===== src/rtl/floor_sched_pkg.sv =====
// Shared types and constants for the floor request scheduler.
package floor_sched_pkg;

   localparam int unsigned FLOOR_W = 4;

   typedef enum logic [1:0] {
      Idle,
      ServeUp,
      ServeDown,
      Dwell
   } sched_state_e;

   function automatic int unsigned dwell_cnt_w(input int unsigned cycles);
      return (cycles < 1) ? 1 : $clog2(cycles + 1);
   endfunction

endpackage


===== src/rtl/btn_sync_edge.sv =====
// One call button: 2-flop synchronizer, optional debounce filter, rising-edge pulse.
// Define DEBOUNCE_EN to insert the DEBOUNCE_CYCLES stable-sample filter.
module btn_sync_edge #(
   parameter int unsigned DEBOUNCE_CYCLES = 16
) (
   input  logic clk,
   input  logic rst,
   input  logic btn,
   output logic press
);

   logic sync1_q, sync2_q;
   logic level, level_prev_q;

   always_ff @(posedge clk or posedge rst) begin
      if (rst) begin
         sync1_q <= 1'b0;
         sync2_q <= 1'b0;
      end else begin
         sync1_q <= btn;
         sync2_q <= sync1_q;
      end
   end

`ifdef DEBOUNCE_EN
   localparam int unsigned DB_W = (DEBOUNCE_CYCLES > 1) ? $clog2(DEBOUNCE_CYCLES) : 1;

   logic [DB_W-1:0] db_cnt_q, db_cnt_d;
   logic            filt_q, filt_d;

   // Counts consecutive samples that disagree with the filtered level.
   always_comb begin
      db_cnt_d = '0;
      filt_d   = filt_q;
      if (sync2_q != filt_q) begin
         if (db_cnt_q == DB_W'(DEBOUNCE_CYCLES - 1)) begin
            filt_d = sync2_q;
         end else begin
            db_cnt_d = db_cnt_q + 1'b1;
         end
      end
   end

   always_ff @(posedge clk or posedge rst) begin
      if (rst) begin
         db_cnt_q <= '0;
         filt_q   <= 1'b0;
      end else begin
         db_cnt_q <= db_cnt_d;
         filt_q   <= filt_d;
      end
   end

   assign level = filt_q;
`else
   assign level = sync2_q;
`endif

   always_ff @(posedge clk or posedge rst) begin
      if (rst) begin
         level_prev_q <= 1'b0;
      end else begin
         level_prev_q <= level;
      end
   end

   assign press = level & ~level_prev_q;

endmodule


===== src/rtl/floor_request_scheduler.sv =====
// Latches call buttons and picks the next target floor with SCAN ordering.
// Define DEBOUNCE_EN to debounce each button for DEBOUNCE_CYCLES clocks.
module floor_request_scheduler #(
   parameter int unsigned NUM_FLOORS      = 10,
   parameter int unsigned DWELL_CYCLES    = 100000,
   parameter int unsigned DEBOUNCE_CYCLES = 16
) (
   input  logic                  clk,
   input  logic                  rst,
   input  logic [NUM_FLOORS-1:0] call_btn,
   input  logic [3:0]            current_floor,
   input  logic                  car_idle,
   output logic [3:0]            requested_floor,
   output logic [NUM_FLOORS-1:0] pending,
   output logic                  dir_up,
   output logic                  door_open
);

   import floor_sched_pkg::*;

   localparam int unsigned        CNT_W      = dwell_cnt_w(DWELL_CYCLES);
   localparam logic [CNT_W-1:0]   DWELL_LOAD = CNT_W'(DWELL_CYCLES - 1);
   localparam logic [FLOOR_W-1:0] TOP_FLOOR  = FLOOR_W'(NUM_FLOORS - 1);

   logic [NUM_FLOORS-1:0] press, cur_oh, pend_q, pend_d;
   logic [FLOOR_W-1:0]    cur, req_q, req_d, lo_above, hi_below;
   logic                  any_above, any_below, pend_at_cur, arrive, enter_dwell;
   logic                  dir_q, dir_d, door_q, door_d;
   logic [CNT_W-1:0]      cnt_q, cnt_d;
   sched_state_e          state_q, state_d;

   for (genvar i = 0; i < NUM_FLOORS; i++) begin : g_btn
      btn_sync_edge #(
         .DEBOUNCE_CYCLES(DEBOUNCE_CYCLES)
      ) u_btn (
         .clk  (clk),
         .rst  (rst),
         .btn  (call_btn[i]),
         .press(press[i])
      );
   end

   assign cur         = (current_floor > TOP_FLOOR) ? TOP_FLOOR : current_floor;
   assign cur_oh      = NUM_FLOORS'(1) << cur;
   assign pend_at_cur = |(pend_q & cur_oh);
   assign arrive      = car_idle && (cur == req_q) && pend_at_cur;

   // Nearest pending floor strictly above and strictly below the car.
   always_comb begin
      any_above = 1'b0;
      any_below = 1'b0;
      lo_above  = '0;
      hi_below  = '0;
      for (int i = int'(NUM_FLOORS) - 1; i >= 0; i--) begin
         if (pend_q[i] && (i > int'(cur))) begin
            any_above = 1'b1;
            lo_above  = FLOOR_W'(i);
         end
      end
      for (int i = 0; i < int'(NUM_FLOORS); i++) begin
         if (pend_q[i] && (i < int'(cur))) begin
            any_below = 1'b1;
            hi_below  = FLOOR_W'(i);
         end
      end
   end

   always_comb begin
      state_d     = state_q;
      req_d       = req_q;
      dir_d       = dir_q;
      door_d      = door_q;
      cnt_d       = cnt_q;
      pend_d      = pend_q | press;
      enter_dwell = 1'b0;
      unique case (state_q)
         Idle: begin
            req_d = cur;
            if (pend_at_cur && car_idle) begin
               enter_dwell = 1'b1;
            end else if (any_above) begin
               state_d = ServeUp;
               dir_d   = 1'b1;
               req_d   = lo_above;
            end else if (any_below) begin
               state_d = ServeDown;
               dir_d   = 1'b0;
               req_d   = hi_below;
            end
         end
         ServeUp: begin
            if (arrive) begin
               enter_dwell = 1'b1;
            end else if (pend_at_cur) begin
               req_d = cur; // keep the car's own floor targeted until it settles
            end else if (any_above) begin
               req_d = lo_above;
            end else if (any_below) begin
               state_d = ServeDown;
               dir_d   = 1'b0;
               req_d   = hi_below;
            end else begin
               state_d = Idle;
               req_d   = cur;
            end
         end
         ServeDown: begin
            if (arrive) begin
               enter_dwell = 1'b1;
            end else if (pend_at_cur) begin
               req_d = cur;
            end else if (any_below) begin
               req_d = hi_below;
            end else if (any_above) begin
               state_d = ServeUp;
               dir_d   = 1'b1;
               req_d   = lo_above;
            end else begin
               state_d = Idle;
               req_d   = cur;
            end
         end
         Dwell: begin
            pend_d = (pend_q | press) & ~cur_oh;
            if (|(press & cur_oh)) begin
               cnt_d = DWELL_LOAD;
            end else if (cnt_q != '0) begin
               cnt_d = cnt_q - 1'b1;
            end else begin
               door_d = 1'b0;
               if (dir_q && any_above) begin
                  state_d = ServeUp;
                  req_d   = lo_above;
               end else if (!dir_q && any_below) begin
                  state_d = ServeDown;
                  req_d   = hi_below;
               end else if (any_below) begin
                  state_d = ServeDown;
                  dir_d   = 1'b0;
                  req_d   = hi_below;
               end else if (any_above) begin
                  state_d = ServeUp;
                  dir_d   = 1'b1;
                  req_d   = lo_above;
               end else begin
                  state_d = Idle;
                  req_d   = cur;
               end
            end
         end
         default: state_d = Idle;
      endcase

      // Clearing the served floor wins over a same-cycle press of that floor.
      if (enter_dwell) begin
         state_d = Dwell;
         req_d   = cur;
         door_d  = 1'b1;
         cnt_d   = DWELL_LOAD;
         pend_d  = (pend_q | press) & ~cur_oh;
      end
   end

   always_ff @(posedge clk or posedge rst) begin
      if (rst) begin
         state_q <= Idle;
         req_q   <= '0;
         pend_q  <= '0;
         dir_q   <= 1'b1;
         door_q  <= 1'b0;
         cnt_q   <= '0;
      end else begin
         state_q <= state_d;
         req_q   <= req_d;
         pend_q  <= pend_d;
         dir_q   <= dir_d;
         door_q  <= door_d;
         cnt_q   <= cnt_d;
      end
   end

   assign requested_floor = req_q;
   assign pending         = pend_q;
   assign dir_up          = dir_q;
   assign door_open       = door_q;

endmodule


===== config.mk =====
export PLATFORM = ihp-sg13g2
export DESIGN_NAME = floor_request_scheduler
export DESIGN_NICKNAME = d
export VERILOG_FILES = /design/src/rtl/floor_sched_pkg.sv /design/src/rtl/btn_sync_edge.sv /design/src/rtl/floor_request_scheduler.sv
export SDC_FILE = /design/constraint.sdc
export NUM_CORES = 1
export LEC_CHECK = 0
export ABC_AREA = 0
export CORE_AREA = 25 25 178 181
export DETAILED_ROUTE_END_ITERATION = 16
export DIE_AREA = 0 0 203 206
export DONT_BUFFER_PORTS = 1
export PLACE_DENSITY_LB_ADDON = 0.05
export SETUP_SLACK_MARGIN = 0.5
export SLEW_MARGIN = 20
export SYNTH_ARGS = -nofsm -noshare
export SYNTH_HDL_FRONTEND = slang
export SYNTH_SLANG_ARGS = --single-unit

===== constraint.sdc =====
create_clock -name clk -period 1.92 [get_ports clk]
set_input_delay 0.096 -clock clk [delete_from_list [all_inputs] [get_ports clk]]
set_output_delay 0.096 -clock clk [all_outputs]
set_load 0.03 [all_outputs]

# Word level (Yosys, flattened, before mapping)

Cells that the tools add are included.

Flip-flop bits (word level): 65
Bits in latches: 0
Memory bits (writable): 0
ROM bits: 0
Input port bits: 17
Output and inout port bits: 16
Word-level logic and storage cells: 247
Memories: 0

Add/sub/neg operators: 1
Multiply operators: 0
Div/mod/pow operators: 0
Order comparisons: 20
Equality and inequality tests: 27
Shift-type cells: 1
Multiplexer cells: 100
Bitwise operators: 25
Reductions and logical operators: 37

Operators by type and width:

| cell                  | number |
|---|---|
| $mux 4                | 32 |
| $mux 17               | 4 |
| $mux 1                | 42 |
| $mux 2                | 16 |
| $and 10x10->10        | 3 |
| $ne 3x3->1 const B    | 9 |
| $ne 2x2->1 const B    | 13 |
| $logic_and 1x1->1     | 24 |
| $mux 10               | 2 |
| $reduce_or 10->1      | 2 |
| $reduce_bool 17->1    | 1 |
| $sub 17x1->17 const B | 1 |
| $gt 3x4->1 const A    | 4 |
| $lt 3x4->1 const A    | 4 |
| $pmux 4 s4            | 1 |
| $reduce_and 11->1     | 1 |
| $and 1x1->1           | 10 |
| $not 1->1             | 10 |
| $not 10->10           | 1 |
| $or 10x10->10         | 1 |
| $reduce_and 10->1     | 1 |
| $shl 1x4->10 const A  | 1 |
| $gt 2x4->1 const A    | 2 |
| $gt 4x4->1 const A    | 2 |
| 20 further kinds      | 24 |

# Logic depth before layout (Yosys ltp)

Gate-level depths: netlist of run 1.

Word-level depth: 21
Depth in mapped cells: 12
Gate-level depth less buffers: 8

# By module

A second synthesis of run 1 with hierarchy kept.

Cell total of the unflattened synthesis: 486
Area total of the unflattened synthesis: 7222.3 um^2

Modules (own cells, without submodules):

| module                  | times used | cells each | area each (um^2) |
|---|---|---|---|
| floor_request_scheduler | 1          | 436        | 5571.2 |
| btn_sync_edge           | 10         | 5          | 165.1 |

# Least setup slack after synthesis of run 1

Ideal clock, no wire load.

Path kind: flip-flop to flip-flop
Start point: register pend_q[7] (netlist: pending[7])
End point: register state_q[0]
Library setup time: 119 ps
Data arrival time: 1447 ps
Data required time: 1801 ps
Path slack: 354 ps
Stages on the path, launching flop included: 10
Path buffers: 1
Path through: dfrbpq_1 -> and2_1 -> nand3b_1 -> or4_1 -> buf_2 -> nor2_1 -> a21oi_1 -> a221oi_1 -> mux2_1 -> or2_1

Cells in the longest elaborated chain, start to end: 16
Elaborated cells between the ends (all ways): 45

RTL lines:

| what                   | line                                                           | source |
|---|---|---|
| from (decl)            | floor_request_scheduler.sv:25                                  | `logic [NUM_FLOORS-1:0] press, cur_oh, pend_q, pend_d;` |
| from (signal assigned) | floor_request_scheduler.sv:175                                 | `pend_q <= pend_d;` |
| $logic_and 1x1->1      | floor_request_scheduler.sv:55                                  | `if (pend_q[i] && (i > int'(cur))) begin` |
| $mux 1 (7 in a row)    | floor_request_scheduler.sv:55                                  |  |
| $mux 1                 | floor_request_scheduler.sv:114, floor_request_scheduler.sv:141 |  |
| $mux 2                 | floor_request_scheduler.sv:137                                 | `end else if (any_below) begin` |
| $mux 2                 | floor_request_scheduler.sv:134                                 | `end else if (!dir_q && any_below) begin` |
| $mux 2                 | floor_request_scheduler.sv:131                                 | `if (dir_q && any_above) begin` |
| $mux 2                 | floor_request_scheduler.sv:127                                 | `end else if (cnt_q != '0) begin` |
| $mux 2                 | floor_request_scheduler.sv:125                                 | `if (\|(press & cur_oh)) begin` |
| $pmux 2 s4             | floor_request_scheduler.sv:76                                  | `unique case (state_q)` |
| $mux 2                 | floor_request_scheduler.sv:155                                 | `if (enter_dwell) begin` |
| to (signal assigned)   | floor_request_scheduler.sv:166                                 | `state_q <= Idle;` |
| to (signal assigned)   | floor_request_scheduler.sv:173                                 | `state_q <= state_d;` |
| to (decl)              | floor_request_scheduler.sv:30                                  | `sched_state_e state_q, state_d;` |

Parallel ways exist; a longest one is shown, timed or not. The select of a mux whose other input is x is not followed.
A chain may end at the register's enable or synchronous reset.

# Final worst setup path of run 1

Start point: register g_btn[1].u_btn.level_prev_q
End point: register pend_q[1] (netlist: pending[1])

Cells in the longest elaborated chain, start to end: 6

RTL lines:

| what                   | line                                                                                          | source |
|---|---|---|
| from (decl)            | btn_sync_edge.sv:13                                                                           | `logic level, level_prev_q;` |
| from (signal assigned) | btn_sync_edge.sv:63                                                                           | `level_prev_q <= level;` |
| $not 1->1 *            | btn_sync_edge.sv:67                                                                           | `assign press = level & ~level_prev_q;` |
| $and 1x1->1 *          | btn_sync_edge.sv:67                                                                           |  |
| $or 10x10->10 *        | floor_request_scheduler.sv:74, floor_request_scheduler.sv:124, floor_request_scheduler.sv:160 |  |
| $and 10x10->10         | floor_request_scheduler.sv:124, floor_request_scheduler.sv:160                                |  |
| $mux 10                | floor_request_scheduler.sv:76                                                                 |  |
| $mux 10 *              | floor_request_scheduler.sv:155                                                                |  |
| net pend_d[1]          | floor_request_scheduler.sv:25                                                                 |  |

The timed path passes the listed nets; every way through them passes the cells marked *.

==> results.toml, run 1 <==
[yosys]
syn-cell-area_mm2 = 0.00709
area_share_of_the_largest_cell_type_after_synthesis_pct = 44.9
synthesis.area_per_instance_um2 = 15.7
part_of_the_yosys_area_used_for_sequential_elements_pct = 44.9
synth_nets = 469
synthDistinctLibCells = 37
synth.yosys.warnings = 1
synth_largest_area_cell = "sg13g2_dfrbpq_1"
synthCells = 452
post_synth_main_area_contributors = "sg13g2_dfrbpq_1 (45%), sg13g2_a22oi_1 (4.9%), sg13g2_o21ai_1 (4.6%)"
yosys_register_bits = 65

[placed_design]
dp_hpwl_um = 11800
port_buffers = 0
globalplace.congestion = 0.477
dp_worst_setup_slack_ns = 0.163
dp.cells = 477

[clock_tree]
clock-sinks = 65
cts_max_level = 4
clk_transition_reported_paths_ns = 0.03
clk_latency_ns = 0.30
cts-root-to-sink-buffers = 2
root_driver = "sg13g2_buf_8"
cts_inserted_buffers = 17
cts_tree = "done"

[sta]
number_of_max_fanout_violations_in_the_final_report = 1
clock_skew_ns = 0.0112
final_hold_viol_count = 0
slew_headroom_pct = 89.5
fin_crit_ns = 1.58
fin_ws_ns = 0.336
timing_max_transition_violations_final = 0
rsz0062_at_grt = "yes"
final.period_utilization_pct = 82.5
totalNegativeSetupSlack_ns = 0
setup-violations-final = 0
max_freq_ghz = 0.631
worst_slew_pin_slew_ns = 0.264

[min_path]
hold-path-cell-count = 2
holdCritPathClass = "input pin to flip-flop"

[routing]
routed_wire_length_per_instance_um = 28.1
dr.first_iter.drc_count = 215
metal3RoutedLength_um = 7440
detail_route.wirelength_um = 16900
drtPass1Iterations = 4
routed_length_on_metal2_um = 8830
highest_layer = "Metal4"
wl_metal4_um = 673
antenna_left = 0
drt_drc_violations_left = 0
routed-via-count = 3904
post_drt_via_cell_ratio = 6.47

[worst_setup_path]
worstSetupStartpointType = "flip-flop"
timing.critical_path.arrival_ns = 1.75
timing.reg2reg.worst_path_depth = 18
cp.depth = 18
critical_path.n_buffers_inverters = 16
worst_path_max_delay_cell = "sg13g2_dfrbpq_1"
crit_type = "flip-flop to flip-flop"
cp_slowest_stage_delay_ns = 0.16
critical_path.max_fanout = 2
critPathRequiredTime_ns = 2.08
crit_path_end_kind = "flip-flop"
cp_common_cell = "sg13g2_buf_1"
critical_path.cell_chain = "nand2b_2 > buf_1 > buf_1 > buf_1 > buf_1 > buf_2 > buf_1 > buf_1 > buf_1 > buf_1 > buf_1 > buf_1 > buf_2 > buf_2 > buf_1 > buf_1 > buf_1 > a22oi_1"
worst_path_dominant_cell_family = "buffers and inverters"

[pwr]
power.combinational.fraction_pct = 14.5
worst_ir_drop_on_vdd_uv = 7570
p_clk_share_pct = 40.9
total_power_uw = 4420
pwr_density_cell_mw_per_mm2 = 485
static-leakage-power_uw = 0.925
internal-power_uw = 3470
switching_share_pct = 21.6
power.net_switching_uw = 955
seq_power_share_pct = 44.7

[flow_run]
maxCapViolCount = 0

[global_routing]
grt_first_pass_wirelength_um = 26200
globalRoute.totalOverflow = 0
first_global_vias = 3894
grt_start_max_net_pins = 23
grt.total_usage_pct = 5.52
antenna_found_initial = 0

[final_layout]
leading_cell_type_in_the_layout_fill_and_taps_excluded = "sg13g2_buf_1"
post_route_cells_drive_above_1_share_pct = 20.2
register_area_mm2 = 0.00321
multiInputGateArea_mm2 = 0.00344
syn_to_layout_area_delta_pct = 28.6
diodes = 0
finalNetCount = 607
layout.cells.most_common_list = "sg13g2_buf_1 (105), sg13g2_dfrbpq_1 (50), sg13g2_inv_1 (39)"
fill_cell_instance_count_of_the_final_layout = 1470
finalNonFillerCells = 603

[floorplan]
die_area_mm2 = 0.0418
die_h_um = 206
core_area_mm2 = 0.0230
well_tap_count = 0
fp-row-count = 40
floorplan.initialDensity_pct = 30.8
dieWidth_um = 203
io_pins = 33

[status]
status = "finished with violations"
failing_checks = "fanout limit"
[power groups by stage]
| stage | Clock, µW | Sequential, µW | Combinational (µW) |
|---|---|---|---|
| finish | 1810 | 1980 | 640 |
| global route | 1910 | 1990 | 700 |
| CTS | 1850 | 1970 | 575 |
| detailed placement | 0 | 1980 | 479 |
| global placement | 0 | 1980 | 483 |
| floorplan | 0 | 2000 | 355 |
[layer usage]
layer | up-vias | GRT usage (%)
Metal3 | 140 | 8.82
Metal4 | 0 | 0
Metal1 | 1937 | -
Metal2 | 1827 | 13.8
Metal5 | - | 0
[Yosys cell counts]
master            n
sg13g2_nand4_1    3
sg13g2_o21ai_1   36
sg13g2_buf_2      8
sg13g2_a21oi_1   35
sg13g2_nand2b_1  18
sg13g2_nor3_1    12
sg13g2_mux2_2     5
sg13g2_and2_1     7
sg13g2_nor2_1    44
sg13g2_nor2b_1   10
sg13g2_nor3_2     3
sg13g2_or2_1     10
sg13g2_nand2_1   38
sg13g2_and4_1     2
sg13g2_dfrbpq_1  65
sg13g2_nor4_1     4
sg13g2_buf_8     13
sg13g2_or3_2      1
sg13g2_a221oi_1  14
sg13g2_inv_4      1
sg13g2_buf_4      2
sg13g2_buf_16     1
sg13g2_nand3_1   16
sg13g2_or4_1      2
sg13g2_nand2b_2   1
sg13g2_nand3b_1   4
sg13g2_xnor2_1    2
sg13g2_inv_1     28
sg13g2_buf_1      5
sg13g2_a22oi_1   32
sg13g2_and3_1     2
sg13g2_mux2_1     5
sg13g2_or4_2      1
sg13g2_nand2_2    2
sg13g2_nor2_2     1
sg13g2_a21o_1    15
sg13g2_or3_1      4
[worst paths after layout]
path,start,endpoint,slack [ns]
setup / recovery,g_btn[1].u_btn.level_prev_q,pending[1],0.34
setup reg to reg,g_btn[1].u_btn.level_prev_q,pending[1],0.34
min in group asynchronous,rst,g_btn[4].u_btn.sync1_q,0.40
hold reg to reg,g_btn[3].u_btn.sync1_q,g_btn[3].u_btn.level,0.19
max in group asynchronous,rst,pending[3],0.95
hold / removal,current_floor[0],pending[2],0.008
[worst register-to-register path: stages, from the launching register on]
cell	delay [ns]
sg13g2_dfrbpq_1	0.16
sg13g2_nand2b_2	0.11
sg13g2_buf_1	0.08
sg13g2_buf_1	0.06
sg13g2_buf_1	0.07
sg13g2_buf_1	0.06
sg13g2_buf_2	0.07
sg13g2_buf_1	0.06
sg13g2_buf_1	0.06
sg13g2_buf_1	0.06
sg13g2_buf_1	0.07
sg13g2_buf_1	0.07
sg13g2_buf_1	0.06
sg13g2_buf_2	0.07
sg13g2_buf_2	0.07
sg13g2_buf_1	0.06
sg13g2_buf_1	0.07
sg13g2_buf_1	0.07
sg13g2_a22oi_1	0.09
[through the flow]
| stage | cell area, µm² | util, % | hold slack [ns] |
|---|---|---|---|
| 6_report | 9120 | 39.6 | 0.00842 |
| 5_1_grt | 9120 | 39.6 | 0.00155 |
| 4_1_cts | 8820 | 38.3 | 0.00761 |
| 3_5_place_dp | 7050 | 30.6 | 0.129 |
| 3_3_place_gp | 7050 | 30.6 | 0.129 |
| 2_1_floorplan | 7120 | - | 0.128 |
[kinds of logic after synthesis]
group	Yosys count	share of synthesized area [%]
buffers and inverters	58	9.22
AOI/OAI and AO/OA	132	19.5
DFF	65	44.9
xor gates and xnor gates	2	0.410
muxes	10	2.69
and+or+nand+nor	185	23.2
[cell type report]
cell class / count / area share [%]
clock buffers: 17 / 8.22
clock inverters: 15 / 0.896
inverters: 29 / 1.91
multi-input cells: 329 / 37.7
flip-flops and latches: 65 / 35.2
repair buffers: 148 / 16.0
[flip-flops by register name, indices dropped and copies added, names as in the netlist]
signal                    count
pending                      10
g_btn.u_btn.level_prev_q     10
g_btn.u_btn.sync1_q          10
door_open                     1
g_btn.u_btn.level            10
state_q                       2
requested_floor               4
dir_up                        1
cnt_q                        17
[what timing repair did]
| action | in CTS | in global routing |
|---|---|---|
| pin swaps | 37 | 46 |
| hold buffers | 14 | 0 |
| endpoints found under the setup margin | 35 | 35 |
| endpoints found under the hold margin | 17 | 0 |
| setup buffers | 68 | 12 |
| resized for setup | 52 | 40 |
Note: power is estimated with default switching activity, not from simulation.
==> run 2, diff against run 1 <==
- clock period: 1.92 -> 1.53 ns (I/O delays scaled with it)
==> run 2 against run 1 <==
The flow finishes with violations (fanout limit, setup timing); global-route usage down 0.18 points; worst setup slack worse by 0.34 ns; first-iteration DRC count down 36%; power up 24%; die area unchanged; maximum frequency up 3.4%; critical path depth up 1; sequential share of layout area up 0.41 points; critical path type unchanged; largest cell class unchanged; highest routed layer unchanged.
==> results.toml, run 2 (same netlist as run 1, synthesis figures left out) <==
[sta]
final.period_utilization_pct = 100
slew_headroom_pct = 89.6
max_freq_ghz = 0.653
fin_crit_ns = 1.53
timing_max_transition_violations_final = 0
fin_ws_ns = -0.00178
clock_skew_ns = 0.0109
rsz0062_at_grt = "yes"
final_hold_viol_count = 0
fin_hold_ws_ns = 0.0259
worst_slew_pin_slew_ns = 0.260
number_of_max_fanout_violations_in_the_final_report = 1
totalNegativeSetupSlack_ns = -0.00178
setup-violations-final = 1

[final_layout]
syn_to_layout_area_delta_pct = 27.1
finalNetCount = 600
layout.cells.most_common_list = "sg13g2_buf_1 (101), sg13g2_dfrbpq_1 (51), sg13g2_inv_1 (40)"
diodes = 0
largest_reg_flops = 17
multiInputGateArea_mm2 = 0.00344
leading_cell_type_in_the_layout_fill_and_taps_excluded = "sg13g2_buf_1"
fill_cell_instance_count_of_the_final_layout = 1479
post_route_cells_drive_above_1_share_pct = 19.3
regMostFlops = "cnt_q"
register_area_mm2 = 0.00321

[worst_setup_path]
worstSetupStartpointType = "flip-flop"
critPathRequiredTime_ns = 1.70
critical_path.cell_chain = "nand2b_1 > buf_1 > buf_1 > buf_1 > buf_1 > buf_1 > buf_1 > buf_1 > buf_1 > buf_2 > buf_2 > buf_1 > buf_1 > buf_1 > buf_1 > buf_1 > buf_1 > buf_1 > a22oi_1"
crit_type = "flip-flop to flip-flop"
cp_common_cell = "sg13g2_buf_1"
worst_path_max_delay_cell = "sg13g2_dfrbpq_1"
crit_path_end_kind = "flip-flop"
worst_path_dominant_cell_family = "buffers and inverters"
timing.critical_path.arrival_ns = 1.70
critical_path.max_fanout = 2
critical_path.n_buffers_inverters = 17
cp_slowest_stage_delay_ns = 0.17

[clock_tree]
clock-sinks = 65
root_driver = "sg13g2_buf_8"
cts_inserted_buffers = 17
cts-root-to-sink-buffers = 2
cts_max_level = 4
cts_tree = "done"
clk_transition_reported_paths_ns = 0.03
clk_latency_ns = 0.29

[routing]
drt_drc_violations_left = 0
dr.first_iter.drc_count = 137
drtPass1Iterations = 4
routed-via-count = 3723
antenna_left = 0
post_drt_via_cell_ratio = 6.25
detail_route.wirelength_um = 16600
routed_wire_length_per_instance_um = 27.8

[global_routing]
antenna_found_initial = 0
gr-usage-metal4_pct = 0
grt.total_usage_pct = 5.34
grt_start_max_net_pins = 23
first_global_vias = 3855
grt-busiest-layer = "Metal2"
grtUsagemetal2_pct = 13.1
globalRoute.totalOverflow = 0
grt_first_pass_wirelength_um = 25800
globalRoutemetal3Util_pct = 8.69

[floorplan]
io_pins = 33
core_area_mm2 = 0.0230
well_tap_count = 0
dieWidth_um = 203
fp-row-count = 40
die_area_mm2 = 0.0418
floorplan.initialDensity_pct = 30.8
die_h_um = 206

[pwr]
pwr_density_cell_mw_per_mm2 = 608
static-leakage-power_uw = 0.927
worst_ir_drop_on_vdd_uv = 7670
total_power_uw = 5470

[placed_design]
globalplace.congestion = 0.479
port_buffers = 0
dp_hpwl_um = 12300
dp_worst_setup_slack_ns = 0.0192

[min_path]
holdCritPathClass = "input pin to flip-flop"

[flow_run]
maxCapViolCount = 0

[status]
failing_checks = "fanout limit, setup timing"
status = "finished with violations"
[run 2: cell types whose count changed in the layout (fill, tap and decap cells not counted), sizes merged]
cell | previous run | this run
buf | 151 | 145
dlygate4sd3 | 14 | 13
[run 2: layout make-up]
| cell class | count | share of cell area [%] |
|---|---|---|
| inverter | 29 | 1.91 |
| timing repair buffer | 141 | 15.0 |
| clock inverter | 15 | 0.906 |
| multi-input combinational | 329 | 38.2 |
| sequential | 65 | 35.6 |
| clock buffer | 17 | 8.32 |
[run 2: path summary, 6_finish.rpt]
kind                                        startpoint                   end  slack (ns)  depth (start not counted)
min                                   current_floor[0]            pending[4]        0.03                          3
max in group asynchronous                          rst             cnt_q[15]        0.65                          4
max reg2reg                g_btn[0].u_btn.level_prev_q            pending[0]      -0.002                         19
max                        g_btn[0].u_btn.level_prev_q            pending[0]      -0.002                         19
min reg2reg                     g_btn[3].u_btn.sync1_q  g_btn[3].u_btn.level        0.19                          0
min in group asynchronous                          rst              cnt_q[7]        0.39                          2
[run 2: where the power goes]
part | internal (µW) | switching (µW) | total [µW]
sequential | 2400 | 73.0 | 2480
clock | 1590 | 656 | 2250
combinational | 317 | 433 | 750
[run 2: routing by layer]
layer	vias up	wire length, µm
Metal1	1920	-
Metal2	1728	8790
Metal3	75	7390
Metal4	0	412
Metal5	-	0
[run 2: stage by stage]
| step | instances | util (%) | cell area, µm² |
|---|---|---|---|
| global placement | 505 | 32.0 | 7360 |
| detailed placement | 505 | 32.0 | 7360 |
| CTS | 584 | 38.3 | 8810 |
| global route | 596 | 39.2 | 9010 |
| floorplan | 452 | - | 7290 |
| finish | 596 | 39.2 | 9010 |
[run 2: worst register-to-register path, delay by kind of cell (launching register included)]
family	cells	stage delay, ns
compound gates	1	0.07
buf+inv	17	1.07
flops	1	0.17
simple gates	1	0.09
[run 2: timing repair]
action	4_1_cts	5_1_grt
setup buffers	34	12
setup endpoints to repair	35	35
hold buffers	13	0
pin swaps	28	40
hold endpoints to repair	16	0
gates resized for setup	32	23
==> run 3, diff against run 2 <==
- RECOVER_POWER: unset -> 50
==> run 3 against run 2 <==
The run still ends with fanout limit, setup timing unresolved; first-iteration DRC count grew 2.9%; combinational power is essentially flat; clock power is essentially flat; global-route usage is the same; largest cell class unchanged.
==> results.toml, run 3 (same netlist as run 1, synthesis figures left out) <==
[worst_setup_path]
cp_common_cell = "sg13g2_buf_1"
crit_path_end_kind = "flip-flop"
cp_slowest_stage_delay_ns = 0.17
worstSetupStartpointType = "flip-flop"
critical_path.max_fanout = 2
timing.critical_path.arrival_ns = 1.70
crit_type = "flip-flop to flip-flop"
worst_path_dominant_cell_family = "buffers and inverters"
critical_path.cell_chain = "nand2b_1 > buf_1 > buf_1 > buf_1 > buf_1 > buf_1 > buf_1 > buf_1 > buf_1 > buf_2 > buf_2 > buf_1 > buf_1 > buf_1 > buf_1 > buf_1 > buf_1 > buf_1 > a22oi_1"
worst_path_max_delay_cell = "sg13g2_dfrbpq_1"
critical_path.n_buffers_inverters = 17
critPathRequiredTime_ns = 1.70

[routing]
drt_drc_violations_left = 0
routed-via-count = 3703
routed_wire_length_per_instance_um = 27.8
routed_length_on_metal2_um = 8830
antenna_left = 0
drtPass1Iterations = 4
detail_route.wirelength_um = 16600
post_drt_via_cell_ratio = 6.21
dr.first_iter.drc_count = 141
wl_metal4_um = 332
metal3RoutedLength_um = 7420

[global_routing]
globalRoute.totalOverflow = 0
first_global_vias = 3855
grt_first_pass_wirelength_um = 25800
grt_start_max_net_pins = 23
antenna_found_initial = 0
grt.total_usage_pct = 5.34

[final_layout]
post_route_cells_drive_above_1_share_pct = 18.8
finalNetCount = 600
syn_to_layout_area_delta_pct = 26.9
leading_cell_type_in_the_layout_fill_and_taps_excluded = "sg13g2_buf_1"
fill_cell_instance_count_of_the_final_layout = 1480
diodes = 0
layout.cells.most_common_list = "sg13g2_buf_1 (103), sg13g2_dfrbpq_1 (51), sg13g2_inv_1 (41)"
post-route-cell-area_mm2 = 0.00900
regMostFlops = "cnt_q"
largest_reg_flops = 17

[pwr]
pwr_density_cell_mw_per_mm2 = 609
static-leakage-power_uw = 0.928
total_power_uw = 5480
worst_ir_drop_on_vdd_uv = 7650

[sta]
worst_slew_pin_slew_ns = 0.258
fin_crit_ns = 1.53
rsz0062_at_grt = "yes"
fin_hold_ws_ns = 0.0269
timing_max_transition_violations_final = 0
totalNegativeSetupSlack_ns = -0.000802
clock_skew_ns = 0.0102
slew_headroom_pct = 89.7
final_hold_viol_count = 0
setup-violations-final = 1
fin_ws_ns = -0.000802
number_of_max_fanout_violations_in_the_final_report = 1
max_freq_ghz = 0.653
final.period_utilization_pct = 100

[flow_run]
maxCapViolCount = 0

[placed_design]
port_buffers = 0
globalplace.congestion = 0.479
dpl-instance-area_mm2 = 0.00736
dp_hpwl_um = 12300

[clock_tree]
root_driver = "sg13g2_buf_8"
clk_latency_ns = 0.29
cts_tree = "done"
cts-root-to-sink-buffers = 2
cts_max_level = 4
clock-sinks = 65
clk_transition_reported_paths_ns = 0.03
cts_inserted_buffers = 17

[floorplan]
dieWidth_um = 203
die_area_mm2 = 0.0418
die_h_um = 206
floorplan.initialDensity_pct = 30.8
core_area_mm2 = 0.0230
io_pins = 33
well_tap_count = 0
fp-row-count = 40

[min_path]
holdCritPathClass = "input pin to flip-flop"

[status]
status = "finished with violations"
failing_checks = "fanout limit, setup timing"
==> run 3: path summary, 6_finish.rpt <==
| kind | start | end | slack (ns) | depth (start not counted) |
|---|---|---|---|---|
| hold reg to reg | g_btn[3].u_btn.sync1_q | g_btn[3].u_btn.level | 0.19 | 0 |
| max in group asynchronous | rst | state_q[0] | 0.50 | 4 |
| min in group asynchronous | rst | cnt_q[7] | 0.48 | 2 |
| setup reg to reg | g_btn[0].u_btn.level_prev_q | pending[0] | -0.0008 | 19 |
| setup / recovery | g_btn[0].u_btn.level_prev_q | pending[0] | -0.0008 | 19 |
| hold / removal | current_floor[0] | pending[4] | 0.03 | 3 |
==> run 3: worst register-to-register path: cells and delay by family, from the launching register on <==
| kind | cells | stage delay (ns) |
|---|---|---|
| buffers and inverters | 17 | 1.07 |
| and+or+nand+nor | 1 | 0.09 |
| AOI/OAI and AO/OA | 1 | 0.07 |
| DFF | 1 | 0.17 |
==> run 3: cell type report <==
| type | instances | area [µm²] | area share [%] |
|---|---|---|---|
| Sequential cell | 65 | 3210 | 35.7 |
| Timing Repair Buffer | 141 | 1350 | 15.0 |
| Clock buffer | 17 | 749 | 8.33 |
| Multi-Input combinational cell | 329 | 3440 | 38.2 |
| Inverter | 29 | 171 | 1.90 |
| Clock inverter | 15 | 81.6 | 0.907 |
==> run 3: what timing repair did <==
action	in CTS	in global routing
setup buffers	34	12
gates resized for setup	32	23
pin swaps	28	40
endpoints found under the setup margin	35	35
hold buffers	13	0
endpoints found under the hold margin	16	0
==> run 3: stage by stage <==
stage,setup WS (ns),instances,utilization [%]
after detailed placement,0.0192,505,32.0
after global placement,0.0163,505,32.0
final,-0.000802,596,39.1
after CTS,0.0646,584,38.3
after global routing,-0.105,596,39.1
after floorplan,0.0537,452,-
==> run 3: power breakdown <==
part / internal [µW] / switching [µW]
clock network: 1590 / 660
registers: 2400 / 73.3
logic: 316 / 433
==> run 3: metal layers <==
metal / share of wire, % / vias to the layer above / track usage (%)
Metal2: 53 / 1723 / 13.1
Metal5: 0 / - / 0
Metal3: 45 / 60 / 8.69
Metal1: - / 1920 / -
Metal4: 2.0 / 0 / 0
